--- src/rtl/park_gate_arbiter.sv ---
// Gate arbiter for a car park barrier.
// Two entry gates and two exit gates share one barrier. One transaction runs at a time,
// in the order open -> car crosses -> commit pulse -> close.
// Optional feature macro: PARK_TIMEOUT_EN. When it is defined, an OPEN state that waits
// too long is aborted and timeout_err pulses.
module park_gate_arbiter #(
   parameter int unsigned CAPACITY     = 12,
   parameter int unsigned CLOSE_CYCLES = 4,
   parameter int unsigned TIMEOUT      = 16
) (
   input  logic       clk,
   input  logic       rst,
   input  logic [1:0] entry_req,
   input  logic [1:0] exit_req,
   input  logic       car_pass,
   input  logic [3:0] free_spots,
   input  logic       parking_full,
   output logic [3:0] gnt,
   output logic       barrier_open,
   output logic       car_in,
   output logic       car_out,
   output logic       busy,
   output logic       timeout_err
);

   localparam int unsigned CloseW = (CLOSE_CYCLES > 1) ? $clog2(CLOSE_CYCLES) : 1;

   typedef enum logic [1:0] {StIdle, StOpen, StCommit, StClose} state_e;

   state_e            state_q;
   logic [1:0]        ptr_q;
   logic [CloseW-1:0] close_cnt_q;

   logic [3:0] elig;
   logic [1:0] idx;
   logic [1:0] pick_idx;
   logic       pick_vld;
   logic [3:0] pick_oh;

   // Eligible requests, then a round-robin pick starting just after the last grant.
   always_comb begin
      elig     = {exit_req & {2{free_spots != 4'(CAPACITY)}}, entry_req & {2{~parking_full}}};
      idx      = ptr_q;
      pick_idx = ptr_q;
      pick_vld = 1'b0;
      // Walk from lowest to highest priority so the nearest eligible index wins.
      for (int k = 4; k >= 1; k--) begin
         idx = ptr_q + 2'(k);
         if (elig[idx]) begin
            pick_idx = idx;
            pick_vld = 1'b1;
         end
      end
      pick_oh = 4'b0001 << pick_idx;
   end

`ifdef PARK_TIMEOUT_EN
   localparam int unsigned TmoW = (TIMEOUT > 1) ? $clog2(TIMEOUT) : 1;
   logic [TmoW-1:0] tmo_cnt_q;
`else
   assign timeout_err = 1'b0;
`endif

   // Transaction FSM; every output is registered here.
   always_ff @(posedge clk or posedge rst) begin
      if (rst) begin
         state_q      <= StIdle;
         ptr_q        <= 2'd3;
         close_cnt_q  <= '0;
         gnt          <= '0;
         barrier_open <= 1'b0;
         car_in       <= 1'b0;
         car_out      <= 1'b0;
         busy         <= 1'b0;
`ifdef PARK_TIMEOUT_EN
         tmo_cnt_q    <= '0;
         timeout_err  <= 1'b0;
`endif
      end else begin
         car_in  <= 1'b0;
         car_out <= 1'b0;
`ifdef PARK_TIMEOUT_EN
         timeout_err <= 1'b0;
`endif
         case (state_q)
            StIdle: begin
               if (pick_vld) begin
                  state_q      <= StOpen;
                  gnt          <= pick_oh;
                  ptr_q        <= pick_idx;
                  barrier_open <= 1'b1;
                  busy         <= 1'b1;
`ifdef PARK_TIMEOUT_EN
                  tmo_cnt_q    <= '0;
`endif
               end
            end
            StOpen: begin
               if (car_pass) begin
                  state_q <= StCommit;
                  car_in  <= |gnt[1:0];
                  car_out <= |gnt[3:2];
`ifdef PARK_TIMEOUT_EN
               end else if (tmo_cnt_q == TmoW'(TIMEOUT - 1)) begin
                  // Abort: close without reporting a car to the park system.
                  state_q      <= StClose;
                  gnt          <= '0;
                  barrier_open <= 1'b0;
                  timeout_err  <= 1'b1;
                  close_cnt_q  <= '0;
               end else begin
                  tmo_cnt_q <= tmo_cnt_q + 1'b1;
`endif
               end
            end
            StCommit: begin
               state_q      <= StClose;
               gnt          <= '0;
               barrier_open <= 1'b0;
               close_cnt_q  <= '0;
            end
            StClose: begin
               if (close_cnt_q == CloseW'(CLOSE_CYCLES - 1)) begin
                  state_q <= StIdle;
                  busy    <= 1'b0;
               end else begin
                  close_cnt_q <= close_cnt_q + 1'b1;
               end
            end
            default: state_q <= StIdle;
         endcase
      end
   end

endmodule

--- config.mk ---
export PLATFORM = asap7
export DESIGN_NAME = park_gate_arbiter
export DESIGN_NICKNAME = d
export VERILOG_FILES = /design/src/rtl/park_gate_arbiter.sv
export SDC_FILE = /design/constraint.sdc
export NUM_CORES = 1
export LEC_CHECK = 0
export BUFFER_PORTS_ARGS = -buffer_cell BUFx4_ASAP7_75t_R
export CORE_MARGIN = 1
export CORE_UTILIZATION = 45
export CORNER = TC
export CTS_CLUSTER_SIZE = 20
export DETAILED_ROUTE_END_ITERATION = 10
export PLACE_DENSITY = 0.72
export SYNTH_ARGS = -nofsm -noshare
export SYNTH_HDL_FRONTEND = slang
export SYNTH_SLANG_ARGS = --single-unit
--- constraint.sdc ---
# times in ps, capacitances in fF
create_clock -name clk -period 200 [get_ports clk]
set_input_delay 40 -clock clk [delete_from_list [all_inputs] [get_ports clk]]
set_output_delay 40 -clock clk [all_outputs]
set_load 2 [all_outputs]
; ---- Word level (Yosys, flattened, before mapping)
; Index checks and enable logic that the tools add are counted.
[totals]
output_inout_bits = 9
register_bits = 14
elab_cells = 71
[op_classes]
bitwise_logic = 3
n_lt_le_gt_ge = 4
addsub = 4
n_shift = 1
n_eq_ne = 9
reduce_logical = 11
muxes = 31
[op_table]
columns = cell, count
row1 = 1-bit 2-to-1 mux, 14
row2 = 2-bit 2-to-1 mux, 7
row3 = 2-bit by 3-bit less-than comparator with 1-bit output (second input constant), 4
row4 = 1-bit binary-select mux with 2-bit select, 4
row5 = 2-bit != test (second input constant), 4
row6 = 2-bit case mux with 4 select lines, 1
row7 = 4-bit case mux with 2 select lines, 1
row8 = 2-bit == test (second input constant), 3
row9 = 2-bit AND reduction, 3
row10 = 3-bit AND reduction, 2
row11 = 2-bit nonzero test, 3
row12 = 2-bit by 1-bit adder with 2-bit output (second input constant), 2
row13 = 2-bit adder (second input constant), 2
row14 = 2-bit bitwise AND, 2
row15 = 4-bit 2-to-1 mux, 1
row16 = 4-bit != test (second input constant), 1
row17 = 1-bit case mux with 2 select lines, 2
row18 = 2-bit case mux with 2 select lines, 1
row19 = 2-bit OR reduction, 2
row20 = 1-bit by 2-bit left shift with 4-bit output (first input constant), 1
row21 = 2-bit by 1-bit == test with 1-bit output (second input constant), 1
row22 = 2-bit logical NOT, 1
row23 = 1-bit NOT, 1

; ---- Longest topological paths before layout
; Gate-level depths: netlist of run 1.
[logic_depth]
word_depth = 10
ltp_mapped = 5
mapped_depth_nobuf = 5

; ---- Least setup slack after synthesis of run 1
; Ideal clock, no wire load.
[synth_path]
kind = reg2reg
from = register ptr_q[1]
to = register gnt[1]
setup_time_ps = 21.8
stages_incl_launch_ff = 5
t_arrival_ps = 191.6
synth_period_minus_slack_ps = 213.4
n_path_buf = 0
path_slack_ps = -13.4
cell_sequence = DFFASRHQNx1 > OR2x2 > OA211x2 > AOI221x1 > AO32x1
[synth_between]
elab_chain_len = 9
elab_cells_between_ends = 23
cone_classes = add/sub (3) / eq/ne (1) / shift (1) / mux (17) / reduce/logical (1)
[synth_rtl]
columns = element, line
row1 = start: declaration, 31  ; logic [1:0] ptr_q;
row2 = start signal: assignment, 90  ; ptr_q <= pick_idx;
row3 = 2-bit adder, 48  ; idx = ptr_q + 2'(k);
row4 = 1-bit binary-select mux with 2-bit select, 49  ; if (elig[idx]) begin
row5 = 1-bit 2-to-1 mux (implied by the code), 49
row6 = 2-bit 2-to-1 mux (3 in series), 49
row7 = 1-bit by 2-bit left shift with 4-bit output, 54  ; pick_oh = 4'b0001 << pick_idx;
row8 = 4-bit 2-to-1 mux, 87  ; if (pick_vld) begin
row9 = 4-bit case mux with 2 select lines, 85  ; case (state_q)
row10 = end signal: assignment, 89  ; gnt <= pick_oh;
row11 = end: declaration, 18  ; output logic [3:0] gnt,
; Parallel ways exist; a longest one is shown, timed or not. The select of a mux whose other input is x is not followed.
; A chain may end at the register's enable or synchronous reset.

; ---- Final worst setup path of run 1
[layout_path]
from = register ptr_q[1]
to = register ptr_q[1]
[layout_between]
elab_chain_len = 7
elab_cells_between_ends = 19
cone_classes = add/sub (3) / mux (15) / reduce/logical (1)
[layout_rtl]
columns = element, line
row1 = 2-bit adder / 1-bit binary-select mux with 2-bit select (equally long branches), "48, 49"
row2 = 1-bit binary-select mux with 2-bit select / 1-bit 2-to-1 mux (equally long branches), 49
row3 = 1-bit 2-to-1 mux (implied by the code), 49
row4 = 1-bit 2-to-1 mux (3 in series), 49
row5 = 2-bit AND reduction (no line), --
; Parallel ways exist; a longest one is shown, timed or not. The select of a mux whose other input is x is not followed.

==> reports/metrics.yaml, run 1 <==
grt:
  grt_pass1_vias: 947
  grt.total_usage: 0.0614
  grt_max_degree: 15
  grt-ovfl-total: 0
  grt_first_pass_wirelength_um: 390
sta:
  finClkSkew_ps: 3.30
  rsz0062_at_grt: "yes"
  period_share: 1.09
  setup_violations: 6
  slew_viol_final: 0
  maxSlewHeadroom: 0.608
  finalHoldViolCount: 0
  fmax_ghz: 4.59
  worstMarginPinSlew_ps: 125
  worst_slack_ps: -17.9
  final.min_clock_period_ps: 218
detailed_routing:
  wl_m4_um: 18
  drt-m2-wl_um: 76
  routedWlPerCell_um: 1.30
  via_per_inst: 5.51
  drt-initial-drc-count: 27
  dr.pass1.iters: 3
  route.m3.wl_um: 115
  drc: 0
  vias: 943
  ant_nets: 0
  wl_um: 222
cts:
  holdBufCountCts: 0
  cts_tree: "done"
  clk_path_buf_depth: 2
  cts_made_buffers: 3
  cts_sinks: 14
  clkLatencyLatePin_ps: 43
  htree_levels: 1
  path_clk_slew_ps: 27
  cts-root-buf: "BUFx2"
synthesis:
  synth_top_flop_cell: "DFFASRHQNx1"
  yosys-top-cells-area: "DFFASRHQNx1 (45%), INVx1 (5.2%), AOI21x1 (5.0%)"
  yosysSeqAreaShare: 0.450
  yosys.area.top_type: "DFFASRHQNx1"
  synth-seq-cells: 14
  ys_types: 28
  synthTopCellsByCount: "DFFASRHQNx1 (14), INVx1 (14)"
  async_flop_share: 1.00
  postSynthCellCount: 83
  synth_area_um2: 11.8
  syn_area_per_cell_um2: 0.142
  ys_warn_count: 1
  yosysTopAreaCellShare: 0.450
final_layout:
  antenna_cells: 0
  n_fill_cell: 143
  seq_area_um2: 5.31
  finalNetCount: 148
  multi_input_area_um2: 5.63
  stdcell_count: 171
  syn2layout_area_growth_pct: 46.3
  drive_above_1_share: 0.459
power:
  pwr-share-comb: 0.551
  p_clk_frac: 0.127
  internal-power_w: 0.000297
  leakage_nw: 12.6
  peakVddDrop_uv: 10100
  p_seq_frac: 0.322
  p_per_area_mw_per_mm2: 27000
  power_w: 0.000466
  swShare: 0.363
  switchingPower_w: 0.000169
floorplan:
  ios: 21
  rows: 18
  initial_core_util: 0.478
  die_area_um2: 50.6
  coreArea_um2: 24.7
  dieWidth_um: 7.12
  die_h_um: 7.12
setup_path:
  crit_buf_inv: 1
  crit_chain: "OR2x2, OA211x2, AOI221x1, BUFx3, AOI21x1"
  cp-start-kind: "flop"
  worstSetupPathType: "flop to flop"
  arrival_ps: 245
  critPathCaptureType: "flop"
  cp_max_fo: 6
  crit_slowest_cell: "DFFASRHQNx1"
  critical-path-top-delay-family: "flip-flops"
  worstPathRequired_ps: 227
  crit_path_max_incr_delay_ps: 81
status:
  status: "complete, but fails checks"
  violations: "setup timing"
placed_design:
  gp_congestion: 0.470
  place_inst: 165
  portBuffers: 19
  hpwl_um: 189
job:
  cap_violations: 0
worst_hold_path:
  min_path_type: "input port to asynchronous set/reset pin"
-- metrics by stage --
step / setup slack [ps] / TNS, ps / hold slack, ps / utilization / cell area [µm²]
after floorplan: -11.9 / -40.3 / 48.7 / - / 12.4
after global placement: -16.7 / -82.2 / 57.5 / 0.675 / 16.7
after detailed placement: -20.8 / -104 / 59.1 / 0.675 / 16.7
after CTS: -17.9 / -84.5 / 30.2 / 0.694 / 17.1
after global routing: -22.9 / -116 / 29.8 / 0.699 / 17.2
final: -17.9 / -88.0 / 29.3 / 0.699 / 17.2
-- final cells by class --
| class | instances | area share |
|---|---|---|
| flip-flops and latches | 14 | 0.308 |
| repair buffers | 36 | 0.203 |
| tie cells | 15 | 0.0381 |
| inverters | 15 | 0.0406 |
| multi-input cells | 51 | 0.327 |
| clock buffers | 4 | 0.0228 |
| well taps | 36 | 0.0609 |
-- cell families after synthesis --
logic type	Yosys count	share of synthesized area
buffers and inverters	16	0.0644
AOI/OAI and AO/OA	29	0.290
and+or+nand+nor	22	0.188
other	2	0.00743
DFF	14	0.450
-- cell usage in the layout (no fill, tap or decap), types with 2 or more instances in the layout --
cell         instances
BUFx2                3
NAND2x1              2
AOI21x1              5
DFFASRHQNx1         14
AO32x1               4
TIEHIx1             14
AOI221x1             2
OA211x2              4
AO21x1               5
OR3x1                3
BUFx3               16
AND2x2               5
OA21x2               5
NOR2x1               4
BUFx4               18
INVx1               13
-- metal layers --
layer  track usage  share of wire
M7               0              0
M3           0.128           0.52
M2           0.122           0.34
M5          0.0316          0.050
M4          0.0175          0.081
M6               0              0
-- power by group through the flow --
stage / combinational (W) / sequential [W] / clock (W)
2_1_floorplan: 0.000154 / 0.000157 / 0
5_1_grt: 0.000269 / 0.000152 / 0.0000633
3_3_place_gp: 0.000246 / 0.000152 / 0
4_1_cts: 0.000252 / 0.000151 / 0.0000599
3_5_place_dp: 0.000248 / 0.000153 / 0
6_report: 0.000257 / 0.000150 / 0.0000591
-- registers in the layout (all words and copies together) (netlist names) --
name / cells
barrier_open: 1
busy: 1
car_in: 1
car_out: 1
close_cnt_q: 2
gnt: 4
ptr_q: 2
state_q: 2
-- repair_timing --
action,CTS,global route
pin swaps,5,5
setup buffers,1,1
cloned,0,0
endpoints found under the setup margin,5,7
endpoints found under the hold margin,0,0
resized for setup,0,1
-- worst register-to-register path, stage by stage (launching register included) --
cell	delay (ps)
DFFASRHQNx1	81
OR2x2	32
OA211x2	28
AOI221x1	24
BUFx3	27
AOI21x1	12
-- path summary, 6_finish.rpt --
check / slack (ps) / end / startpoint / depth (start not counted)
min: 29 / state_q[1] / rst / 2
min reg2reg: 58 / barrier_open / barrier_open / 1
max in group asynchronous: 111 / ptr_q[0] / rst / 2
max: -18 / ptr_q[1] / ptr_q[1] / 5
max reg2reg: -18 / ptr_q[1] / ptr_q[1] / 5
min in group clk: 47 / state_q[1] / car_pass / 3
Note: power is estimated with default switching activity, not from simulation.
==> run 2, diff against run 1 <==
--- a/config.mk
+++ b/config.mk
@@ -5,13 +5,15 @@
 export SDC_FILE = /design/constraint.sdc
 export NUM_CORES = 1
 export LEC_CHECK = 0
+export ABC_AREA = 1
+export ABC_CLOCK_PERIOD_IN_PS = 200
 export BUFFER_PORTS_ARGS = -buffer_cell BUFx4_ASAP7_75t_R
-export CORE_MARGIN = 1
+export CORE_MARGIN = 3
 export CORE_UTILIZATION = 45
 export CORNER = TC
 export CTS_CLUSTER_SIZE = 20
 export DETAILED_ROUTE_END_ITERATION = 10
-export PLACE_DENSITY = 0.72
+export PLACE_DENSITY = 0.7
 export SYNTH_ARGS = -nofsm -noshare
 export SYNTH_HDL_FRONTEND = slang
 export SYNTH_SLANG_ARGS = --single-unit
==> reports/metrics.yaml, run 2 <==
synthesis:
  ys_warn_count: 1
  syn_area_per_cell_um2: 0.124
  synthAdderAreaFrac: 0
  synth_top_flop_cell: "DFFASRHQNx1"
  yosysTopAreaCellShare: 0.314
  synth-seq-cells: 14
  ys_types: 28
  synth_xor_area_frac: 0.0104
  async_flop_share: 1.00
  postSynthCellCount: 136
  yosysSeqAreaShare: 0.314
  synthTopCellsByCount: "INVx1 (21), NAND2x1 (19), OAI21x1 (18)"
  yosysMostFrequentCell: "INVx1"
  yosys-top-cells-area: "DFFASRHQNx1 (31%), OAI21x1 (12%), NAND2x1 (9.8%)"
  synth_comb_area_leader: "simple AND/OR/NAND/NOR gates"
  synth-simple-area-share: 0.299
  yosys.area.top_type: "DFFASRHQNx1"
  synth_compound_area_frac: 0.257
  synth_area_um2: 16.9
final_layout:
  finalNetCount: 206
  largest_register: "gnt"
  drive_above_1_share: 0.432
  n_fill_cell: 199
  layout_common_cells: "BUFx3 (23), BUFx4 (19), OAI21x1 (18), INVx1 (17), NAND2x1 (15)"
  largest_register_ffs: 4
  post-route-util: 0.662
  syn2layout_area_growth_pct: 35.5
  final_common_cell: "BUFx3"
  antenna_cells: 0
detailed_routing:
  wl_um: 328
  drc: 0
  vias: 1246
  dr.pass1.iters: 2
  routedWlPerCell_um: 1.40
  ant_nets: 0
  via_per_inst: 5.32
  drt-initial-drc-count: 56
setup_path:
  rr_startpoint: "ptr_q[0]"
  r2r_end: "gnt[1]"
  crit_path_max_incr_delay_ps: 67
  cp-start-kind: "flop"
  critPathCaptureType: "flop"
  worstSetupPathType: "flop to flop"
  worstPathRequired_ps: 226
  arrival_ps: 298
  cp_max_fo: 6
  crit_slowest_cell: "DFFASRHQNx1"
  critical-path-top-delay-family: "compound AO/OA/AOI/OAI gates"
  crit_buf_inv: 2
  crit_chain: "BUFx6f, AND3x4, NOR2x2, BUFx6f, NOR2x2, AOI21x1, NAND2x2, AOI21x1, OAI21x1, OAI21x1"
  critical_path.startpoint: "ptr_q[0]"
  ff2ff_setup_slack_ps: -72
  reg2regPathDepth: 10
sta:
  worst_slack_ps: -72.2
  hold_slack_ps: 30.3
  period_share: 1.36
  finClkSkew_ps: 2.55
  maxSlewHeadroom: 0.612
  setup_violations: 9
  worstMarginPinSlew_ps: 124
  finalHoldViolCount: 0
  final.min_clock_period_ps: 272
  slew_viol_final: 0
  fmax_ghz: 3.67
  rsz0062_at_grt: "yes"
cts:
  cts_tree: "done"
  htree_levels: 1
  cts-root-buf: "BUFx2"
  clkLatencyLatePin_ps: 41
  cts_made_buffers: 3
  path_clk_slew_ps: 23
  clk_path_buf_depth: 2
  cts_sinks: 14
grt:
  grt_pass1_vias: 1169
  grt_max_degree: 15
  grt_first_pass_wirelength_um: 549
  grt-ovfl-total: 0
  grt.total_usage: 0.0282
floorplan:
  dieWidth_um: 12.1
  die_h_um: 12.1
  initial_core_util: 0.488
  coreArea_um2: 34.6
  die_area_um2: 147
  rows: 21
  ios: 21
power:
  peakVddDrop_uv: 8440
  p_per_area_mw_per_mm2: 34100
  leakage_nw: 17.2
job:
  cap_violations: 0
placed_design:
  gp_congestion: 0.502
  portBuffers: 19
  hpwl_um: 281
status:
  status: "complete, but fails checks"
  violations: "setup timing"
worst_hold_path:
  min_path_type: "input port to asynchronous set/reset pin"
run 2: cell count changes in the layout (fill, tap and decap cells not counted), moves of 3 or more:
cell,before,now
OAI21x1,1,18
NOR2x1,4,7
NAND2x1,2,15
OA211x2,4,0
INVx2,1,7
AO32x1,4,0
BUFx3,16,23
INVx1,13,17
AOI21x1,5,11
OA21x2,5,2
NAND2x2,1,12
run 2: what timing repair did:
item / CTS / global route
resized for setup: 6 / 3
gates cloned: 0 / 0
setup endpoints to repair: 9 / 12
setup buffers: 2 / 4
hold buffers: 0 / 0
pin swaps: 13 / 9
run 2: where the power goes:
group	switching [W]	internal, W
Sequential	0.0000190	0.000120
Clock	0.0000245	0.0000155
Combinational	0.000330	0.000271
run 2: cell type report:
cell class / instances / area [µm²] / area share
multi-input cells: 89 / 9.81 / 0.429
flip-flops and latches: 14 / 5.31 / 0.232
repair buffers: 44 / 4.24 / 0.185
inverters: 27 / 1.43 / 0.0624
well taps: 42 / 1.22 / 0.0535
tie cells: 15 / 0.656 / 0.0287
clock buffers: 3 / 0.219 / 0.00955
run 2: metal layers:
layer	GRT usage	routed length, µm
M7	0	0
M6	0	0
M5	0.00841	17
M4	0.0141	31
M3	0.0531	154
M2	0.0614	124
run 2: cell families after synthesis:
kind of cell           Yosys count
flip-flops                      14
buffers and inverters           31
AND/OR/NAND/NOR                 49
XOR/XNOR                         1
AO/OA/AOI/OAI                   39
other                            2
run 2: stage by stage:
| stage | cells | setup WS, ps | total power, W | setup TNS (ps) | instance area [µm²] |
|---|---|---|---|---|---|
| after floorplan | 149 | -76.6 | 0.000570 | -598 | 17.5 |
| after global placement | 226 | -74.8 | 0.000705 | -612 | 21.9 |
| after detailed placement | 226 | -78.7 | 0.000709 | -639 | 21.9 |
| after CTS | 231 | -73.0 | 0.000771 | -599 | 22.6 |
| after global routing | 234 | -80.9 | 0.000818 | -654 | 22.9 |
| final | 234 | -72.2 | 0.000781 | -575 | 22.9 |
run 2: worst max-delay path by stage:
| stage | to | cells past startpoint |
|---|---|---|
| after global placement | ptr_q[0] | 9 |
| after detailed placement | gnt[1] | 10 |
| after floorplan | gnt[1] | 9 |
| after CTS | gnt[1] | 10 |
| final | gnt[1] | 10 |
| after global routing | gnt[1] | 10 |
